===== config.mk =====
export PLATFORM = asap7
export DESIGN_NAME = rx_payload_extractor
export DESIGN_NICKNAME = d
export VERILOG_FILES = /design/src/rtl/rx_link_pkg.sv /design/src/rtl/rx_seq_checker.sv /design/src/rtl/rx_payload_extractor.sv
export SDC_FILE = /design/constraint.sdc
export NUM_CORES = 1
export LEC_CHECK = 0
export BUFFER_PORTS_ARGS = -buffer_cell BUFx2_ASAP7_75t_R
export CAP_MARGIN = 20
export CORE_ASPECT_RATIO = 0.7
export CORE_UTILIZATION = 33
export CORNER = BC
export CTS_BUF_LIST = BUFx16f_ASAP7_75t_R
export CTS_CLUSTER_SIZE = 20
export DETAILED_ROUTE_END_ITERATION = 12
export GPL_TIMING_DRIVEN = 0
export PLACE_DENSITY_LB_ADDON = 0.1
export SKIP_LAST_GASP = 1
export SLEW_MARGIN = 40
export SYNTH_ARGS = -nofsm -noshare
export SYNTH_HDL_FRONTEND = slang
export SYNTH_SLANG_ARGS = --single-unit

===== constraint.sdc =====
# times in ps, capacitances in fF
create_clock -name rx_clk -period 200 [get_ports rx_clk]
set_clock_uncertainty 15 [all_clocks]
set_input_delay 30 -clock rx_clk [delete_from_list [all_inputs] [get_ports rx_clk]]
set_output_delay 30 -clock rx_clk [all_outputs]
set_load 1 [all_outputs]

===== src/rtl/rx_link_pkg.sv =====
// Shared types and constants for the GTP receive payload path:
// link FSM states, received-word classes and the IDLE pattern defaults.
package rx_link_pkg;

    typedef enum logic [1:0] {
        ST_LOS    = 2'd0,
        ST_ALIGN  = 2'd1,
        ST_LINKED = 2'd2
    } link_state_e;

    typedef enum logic [1:0] {
        WC_IDLE = 2'd0,
        WC_DATA = 2'd1,
        WC_ERR  = 2'd2
    } word_class_e;

    localparam logic [15:0] IDLE_WORD_DEF = 16'h50BC;  // K28.5 in the low byte
    localparam logic [1:0]  IDLE_K_DEF    = 2'b01;

    // A word is IDLE only with the exact K pattern and value; any K flag
    // that does not form an IDLE is a code error.
    function automatic word_class_e classify_word(
        input logic [15:0] data,
        input logic [1:0]  charisk,
        input logic [15:0] idle_word,
        input logic [1:0]  idle_k
    );
        word_class_e cls;
        if ((charisk == idle_k) && (data == idle_word)) begin
            cls = WC_IDLE;
        end else if (charisk == 2'b00) begin
            cls = WC_DATA;
        end else begin
            cls = WC_ERR;
        end
        return cls;
    endfunction

endpackage


===== src/rtl/rx_seq_checker.sv =====
// Incrementing-counter checker for received payload words.
// The first word after link-up seeds the expected value; every later word,
// written or dropped, is compared and the expectation always resyncs to
// the received word plus one. The mismatch count saturates.
module rx_seq_checker (
    input  logic        clk,
    input  logic        rst_n,
    input  logic        i_clr,
    input  logic        i_vld,
    input  logic [15:0] i_data,
    output logic [15:0] o_err_cnt
);

    logic        r_seeded;
    logic [15:0] r_expected;
    logic [15:0] r_err_cnt;

    // Track expected value and count mismatches while linked
    always_ff @(posedge clk or negedge rst_n) begin
        if (!rst_n) begin
            r_seeded   <= 1'b0;
            r_expected <= 16'h0000;
            r_err_cnt  <= 16'h0000;
        end else if (i_clr) begin
            r_seeded <= 1'b0;
        end else if (i_vld) begin
            if (r_seeded && (i_data != r_expected) && (r_err_cnt != 16'hFFFF)) begin
                r_err_cnt <= r_err_cnt + 16'h0001;
            end
            r_expected <= i_data + 16'h0001;
            r_seeded   <= 1'b1;
        end
    end

    assign o_err_cnt = r_err_cnt;

endmodule


===== src/rtl/rx_payload_extractor.sv =====
// Receive payload extractor: locks onto the IDLE stream from the GTP RX
// interface, strips IDLEs and writes payload words into the receive FIFO.
// Decisions are taken on the edge that samples a word and presented on
// the following edge, so every output lags its input word by one cycle.
// Optional sequence checker: define RX_SEQ_CHECK_EN.
module rx_payload_extractor
    import rx_link_pkg::*;
#(
    parameter logic [15:0] IDLE_WORD  = IDLE_WORD_DEF,
    parameter logic [1:0]  IDLE_K     = IDLE_K_DEF,
    parameter int unsigned LOCK_COUNT = 8,
    parameter int unsigned ERR_LIMIT  = 4
) (
    input  logic        rx_clk,
    input  logic        reset_n,
    input  logic        rxinit_done,
    input  logic [15:0] rx_data,
    input  logic [1:0]  rx_charisk,
    input  logic        fifo_full,
    output logic        fifo_wr_en,
    output logic [15:0] fifo_din,
    output logic        link_up,
    output logic        overflow,
    output logic [15:0] seq_err_cnt
);

    localparam logic [7:0] LOCK_LIM = 8'(LOCK_COUNT);
    localparam logic [3:0] ERR_LIM  = 4'(ERR_LIMIT);

    word_class_e w_class;
    link_state_e r_state, w_state_nxt;
    logic [7:0]  r_lock_cnt, w_lock_nxt;
    logic [3:0]  r_err_cnt, w_err_nxt;
    logic        w_wr, w_drop;
    logic        r_wr_s1, r_drop_s1;
    logic [15:0] r_din_s1;

    assign w_class = classify_word(rx_data, rx_charisk, IDLE_WORD, IDLE_K);

    // Link FSM and lock/error counters
    always_ff @(posedge rx_clk or negedge reset_n) begin
        if (!reset_n) begin
            r_state    <= ST_LOS;
            r_lock_cnt <= 8'd0;
            r_err_cnt  <= 4'd0;
        end else begin
            r_state    <= w_state_nxt;
            r_lock_cnt <= w_lock_nxt;
            r_err_cnt  <= w_err_nxt;
        end
    end

    // Next-state, counter updates and write/drop decision for the sampled word
    always_comb begin
        w_state_nxt = r_state;
        w_lock_nxt  = r_lock_cnt;
        w_err_nxt   = r_err_cnt;
        w_wr        = 1'b0;
        w_drop      = 1'b0;
        if (!rxinit_done) begin
            w_state_nxt = ST_LOS;
            w_lock_nxt  = 8'd0;
            w_err_nxt   = 4'd0;
        end else begin
            case (r_state)
                ST_LOS: begin
                    w_state_nxt = ST_ALIGN;
                    w_lock_nxt  = 8'd0;
                    w_err_nxt   = 4'd0;
                end
                ST_ALIGN: begin
                    if (w_class == WC_IDLE) begin
                        if ((r_lock_cnt + 8'd1) == LOCK_LIM) begin
                            w_state_nxt = ST_LINKED;
                            w_lock_nxt  = 8'd0;
                            w_err_nxt   = 4'd0;
                        end else begin
                            w_lock_nxt = r_lock_cnt + 8'd1;
                        end
                    end else begin
                        w_lock_nxt = 8'd0;
                    end
                end
                ST_LINKED: begin
                    case (w_class)
                        WC_DATA: begin
                            w_err_nxt = 4'd0;
                            if (fifo_full) begin
                                w_drop = 1'b1;
                            end else begin
                                w_wr = 1'b1;
                            end
                        end
                        WC_IDLE: begin
                            w_err_nxt = 4'd0;
                        end
                        WC_ERR: begin
                            if ((r_err_cnt + 4'd1) == ERR_LIM) begin
                                w_state_nxt = ST_ALIGN;
                                w_lock_nxt  = 8'd0;
                                w_err_nxt   = 4'd0;
                            end else begin
                                w_err_nxt = r_err_cnt + 4'd1;
                            end
                        end
                        default: begin
                            w_err_nxt = r_err_cnt;
                        end
                    endcase
                end
                default: begin
                    w_state_nxt = ST_LOS;
                    w_lock_nxt  = 8'd0;
                    w_err_nxt   = 4'd0;
                end
            endcase
        end
    end

    // First pipeline stage: capture the decision made for the sampled word
    always_ff @(posedge rx_clk or negedge reset_n) begin
        if (!reset_n) begin
            r_wr_s1   <= 1'b0;
            r_drop_s1 <= 1'b0;
            r_din_s1  <= 16'h0000;
        end else begin
            r_wr_s1   <= w_wr;
            r_drop_s1 <= w_drop;
            r_din_s1  <= rx_data;
        end
    end

    // Output registers; fifo_din holds the last written word, overflow is sticky
    always_ff @(posedge rx_clk or negedge reset_n) begin
        if (!reset_n) begin
            fifo_wr_en <= 1'b0;
            fifo_din   <= 16'h0000;
            link_up    <= 1'b0;
            overflow   <= 1'b0;
        end else begin
            fifo_wr_en <= r_wr_s1;
            if (r_wr_s1) begin
                fifo_din <= r_din_s1;
            end
            link_up  <= (r_state == ST_LINKED);
            overflow <= overflow | r_drop_s1;
        end
    end

`ifdef RX_SEQ_CHECK_EN
    logic w_seq_vld;
    logic w_seq_clr;

    // Every DATA word seen while linked is checked, dropped ones included
    assign w_seq_vld = rxinit_done && (r_state == ST_LINKED) && (w_class == WC_DATA);
    assign w_seq_clr = (r_state != ST_LINKED);

    rx_seq_checker u_seq_checker (
        .clk       (rx_clk),
        .rst_n     (reset_n),
        .i_clr     (w_seq_clr),
        .i_vld     (w_seq_vld),
        .i_data    (rx_data),
        .o_err_cnt (seq_err_cnt)
    );
`else
    assign seq_err_cnt = 16'h0000;
`endif

endmodule

# Word-level counts from Yosys, hierarchy flattened
# Index checks and enable logic that the tools add are counted.
[classes] add_sub_neg=2 eq_ne=13 n_mux=28 bitwise=1 reduce_logical=8
[ops] op="8-bit two-way mux" n=5
[ops] op="16-bit by 15-bit == test with 1-bit output (second input constant)" n=1
[ops] op="4-bit two-way mux" n=4
[ops] op="4-bit one-hot mux with 2 select lines" n=2
[ops] op="8-bit one-hot mux with 2 select lines" n=1
[ops] op="2-bit two-way mux" n=7
[ops] op="3-bit != test (second input constant)" n=3
[ops] op="8-bit by 1-bit adder with 8-bit output (second input constant)" n=1
[ops] op="8-bit by 4-bit == test with 1-bit output (second input constant)" n=1
[ops] op="1-bit two-way mux" n=8
[ops] op="2-bit by 1-bit == test with 1-bit output (second input constant)" n=3
[ops] op="2-bit zero test" n=3
[ops] op="2-bit one-hot mux with 3 select lines" n=1
[ops] op="4-bit by 1-bit adder with 4-bit output (second input constant)" n=1
[ops] op="2-bit == test (second input constant)" n=2
[ops] op="4-bit by 3-bit == test with 1-bit output (second input constant)" n=1
[ops] op="4-bit by 3-bit != test with 1-bit output (second input constant)" n=1
[ops] op="4-bit AND reduction" n=1
[ops] op="3-bit by 2-bit != test with 1-bit output (second input constant)" n=1
[ops] op="3-bit AND reduction" n=1
[ops] op="2-bit AND reduction" n=1
[ops] op="2-bit OR reduction" n=1
[ops] op="1-bit logical AND" n=1
[ops] op="1-bit bitwise OR" n=1
[totals] reg_bits=51 inputBits=22 out_inout_bits=35 elab_cells=62

# Logic depth before layout (Yosys ltp)
[depth] ltp_word=8 depth_mapped=7 mapped_depth_nobuf=5

# Worst setup path after synthesis
# No wires, ideal clock.
[synth_timing] path_kind="register to register" startpoint="reg r_lock_cnt[1]" endpoint="reg r_lock_cnt[7]" setup_ps=14.5 arrival_ps=161.2 t_required_ps=170.5 slack_ps=9.3 stages_incl_launch_ff=6 path_buffers=0 period_less_slack_ps=190.7 path_cell_list="DFFASRHQNx1 > OR4x1 > OR3x1 > INVx1 > AND5x1 > OR3x2"
[synth_between] elab_chain_cells=6
[synth_lines] element="start: declaration" line_no="rx_payload_extractor.sv:32" rtl="logic [7:0] r_lock_cnt, w_lock_nxt;"
[synth_lines] element="start signal: assignment" line_no="rx_payload_extractor.sv:48" rtl="r_lock_cnt <= w_lock_nxt;"
[synth_lines] element="8-bit by 1-bit adder with 8-bit output *" line_no="rx_payload_extractor.sv:73, rx_payload_extractor.sv:78"
[synth_lines] element="8-bit by 4-bit == test with 1-bit output" line_no="rx_payload_extractor.sv:73" rtl="if ((r_lock_cnt + 8'd1) == LOCK_LIM) begin"
[synth_lines] element="8-bit two-way mux *" line_no="rx_payload_extractor.sv:73"
[synth_lines] element="8-bit two-way mux *" line_no="rx_payload_extractor.sv:72" rtl="if (w_class == WC_IDLE) begin"
[synth_lines] element="8-bit one-hot mux with 2 select lines *" line_no="rx_payload_extractor.sv:65" rtl="case (r_state)"
[synth_lines] element="8-bit two-way mux *" line_no="rx_payload_extractor.sv:60" rtl="if (!rxinit_done) begin"
# Every way passes the cells marked *; elsewhere a longest branch is shown, timed or not.
# A chain may end at the register's enable or synchronous reset.

# Worst setup path after layout
[layout_timing] startpoint="reg r_lock_cnt[2]" endpoint="reg r_lock_cnt[7]"
# Same word-level chain as after synthesis.

==> key figures <==
Outcome
  – Outcome: finished, violations left
  – Violated checks: negative hold slack

Synthesis
  – Distinct cells, synth: 24
  – Area leader, netlist: DFFASRHQNx1
  – Synth Flop Type: DFFASRHQNx1
  – Largest family of logic cells by synthesized area: simple AND/OR/NAND/NOR gates
  – Synth area leaders: DFFASRHQNx1 (55%), OA21x2 (6.1%), INVx1 (5.8%)
  – Most frequent cell after synthesis: DFFASRHQNx1
  – Syn Area/Cell: 0.1519 um^2
  – Ys async rst share: 1.000
  – Synth cell count leaders: DFFASRHQNx1 (51), INVx1 (46), BUFx2 (21), OA21x2 (21), NAND2x1 (20)
  – Seq/Total Area, Yosys: 0.5534
  – Simple logic cell fraction of the synthesized area: 0.1770
  – Gate Count Post-Synth: 230
  – Synth Register Bits: 51
  – Synth top area share: 0.5534
  – XOR/XNOR share of the synthesized area: 0
  – Area fraction in compound gates after synthesis: 0.1532
  – Post-Syn Area: 34.93 um^2
  – Yosys warns: 1
  – Post-synthesis adder-cell area fraction: 0

Layout
  – Total Nets Final: 401
  – # fillers: 561
  – Ratio of cells with drive above 1 in the final layout: 0.3947
  – Final Non-Filler Cells: 442
  – Area Growth Syn to Fin: 34.81%
  – Final core utilization: 0.4590
  – Ant diodes: 0

Detailed routing
  – Drt pass-1 iters: 4
  – Antenna-violating nets left: 0
  – Vias/cell: 5.466
  – Routed WL per cell: 1.477 um
  – Total Wirelength: 653 um
  – DR iter-0 viols: 62
  – Via count: 2416
  – Drt drc: 0

Floorplanning
  – Area of the core: 102.6 um^2
  – Chip Height: 10.61 um
  – Starting Density: 0.3405
  – Die area: 151.7 um^2
  – I/O pin cnt: 57
  – Die extent in x: 14.30 um
  – Row cnt: 31

Global routing
  – GR Util M3: 0.09869
  – GR Overflow Total: 0
  – Gr usage total: 0.05480
  – GRT M2 Usage: 0.1248
  – GR Layer Usage M4: 0.02235
  – Vias in the first global route: 2299
  – Largest net degree at the start of global routing: 52
  – First-pass GRT wire length: 1033 um
  – GRT busiest layer: M2

Timing
  – Slew HR: 0.4103
  – Fin crit share: 0.9744
  – Max frequency: 5131 MHz
  – Slack of the critical path: 5.112 ps
  – Worst slew pin tran: 188.7 ps
  – Final setup vio count: 0
  – Hold Worst Slack: -1.807 ps
  – Fin. Hold Viols: 1
  – Final Max Slew Viols: 0
  – Tmin final: 194.9 ps
  – Unrepaired setup endpoints after global routing: no

Placed design
  – Dpl hpwl: 476.4 um
  – Placed Instances: 397
  – Placer Congestion: 0.4985
  – Number of port buffers: 40
  – Pre-CTS setup slack: -7.999 ps

Clock network
  – CTS max path bufs: 2
  – Post-cts sizing count: 0
  – Latest clock arrival within the worst-skew pair: 35 ps
  – CTS tree: built
  – Clock Pin Slew Worst Setup and Hold Paths: 13 ps
  – Num CTS Buffers: 5
  – CTS sink count: 51
  – Root buf cell: BUFx16f
  – Max H-tree Level: 2

Setup path
  – Worst path cell trace: OR4x1 > OR3x1 > INVx1 > AND5x1 > OR3x2
  – CP top delay family: simple AND/OR/NAND/NOR gates
  – Arr. time, crit path: 202 ps
  – CP startpoint kind: flip-flop
  – Buf+Inv Stages, Crit Path: 1
  – CP max-delay cell: DFFASRHQNx1
  – Worst-path fanout max: 5
  – Crit Path Class: flip-flop to flip-flop
  – Largest stage delay on the critical path: 53 ps
  – Worst endpoint required time: 207 ps
  – CP endpoint kind: flip-flop

Pwr
  – Switch share: 0.2947
  – Static Leak: 22.55 nW
  – Internal power: 820.8 uW
  – Clock share of power: 0.334
  – PD cells: 24710 nW/um^2
  – Flop pwr share: 0.384
  – Worst vdd ir: 0.006777 V
  – Combinational group share of total power: 0.282
  – P_sw: 343.0 uW

Hold path
  – Worst min path class: input pin to flip-flop

Job
  – Max_cap viols: 0
-- worst reg2reg max path, stage delays in order (launching register included) --
cell and delay (ps):
DFFASRHQNx1 53, OR4x1 34, OR3x1 26, INVx1 12, AND5x1 31, OR3x2 13
-- timing repair --
action	CTS	global route
setup buffers	1	3
pin swaps	1	0
endpoints found under the setup margin	1	1
hold endpoints to repair	18	0
hold buffers	33	0
-- cell families after synthesis --
family	Yosys count
AOI/OAI and AO/OA	41
buffers and inverters	70
DFF	51
other	2
and+or+nand+nor	66
-- per-stage QoR --
stage | instance area, um^2 | TNS, ps | power [mW] | hold WS, ps
after floorplan | 37.78 | 0 | 0.6540 | -1.904
after global placement | 42.50 | -56.90 | 0.7700 | 16.86
after detailed placement | 42.50 | -50.78 | 0.7707 | 17.00
after CTS | 46.83 | 0 | 1.178 | 0.2263
after global routing | 47.09 | 0 | 1.206 | 0.7595
final | 47.09 | 0 | 1.164 | -1.807
-- worst paths after layout --
check,slack [ps],depth (start not counted),to,from
min in group asynchronous,6,1,r_din_s1[8],reset_n
worst max-delay path,5,5,r_lock_cnt[7],r_lock_cnt[2]
worst min-delay path,-2,3,r_wr_s1,rx_charisk[0]
worst min register to register,17,1,overflow,r_drop_s1
max in group asynchronous,114,1,fifo_din[11],reset_n
worst max register to register,5,5,r_lock_cnt[7],r_lock_cnt[2]
-- area by class of cell --
cell class                      count  area, um^2  area share
Clock inverter                      3      0.2333    0.004954
Tie cell                           67       2.931     0.06223
Buffer                             24       1.968     0.04180
Timing Repair Buffer               77       5.672      0.1204
Clock buffer                        5       1.604     0.03406
Inverter                           46       2.012     0.04272
Tap cell                           62       1.808     0.03839
Multi-Input combinational cell    107       11.53      0.2449
Sequential cell                    51       19.33      0.4105
-- layout by cell type, fill, tap and decap left out, drive strengths merged --
cell type  count
OR4            4
DFFASRHQN     51
TIELO         16
AO31           4
BUF          106
INV           49
AND4           7
OR2            5
AND5           5
OA31           4
NOR2           9
AOI21          2
AO21           6
AND3           9
TIEHI         51
OR3            7
AOI211         3
NAND2         20
OA21          21
OAI21          1
-- power by group through the flow --
stage          registers, mW  logic, mW  clock network [mW]
2_1_floorplan          0.449      0.205                   0
6_report               0.446      0.328               0.389
3_5_place_dp           0.452      0.318                   0
5_1_grt                0.450      0.348               0.408
4_1_cts                0.448      0.333               0.397
3_3_place_gp           0.451      0.319                   0
-- per-layer routing --
layer  vias up  wire length, um
M7           -                0
M5           0               32
M3         108              280
M1         953                -
M6           0                0
M2        1316              289
M4          39               50
-- flip-flops by register name, summed over array words and instances, names as in the netlist --
name,count
r_state,2
fifo_din,16
r_drop_s1,1
r_wr_s1,1
fifo_wr_en,1
link_up,1
overflow,1
r_err_cnt,4
r_din_s1,16
r_lock_cnt,8
Power figures use the tool's default switching activity.
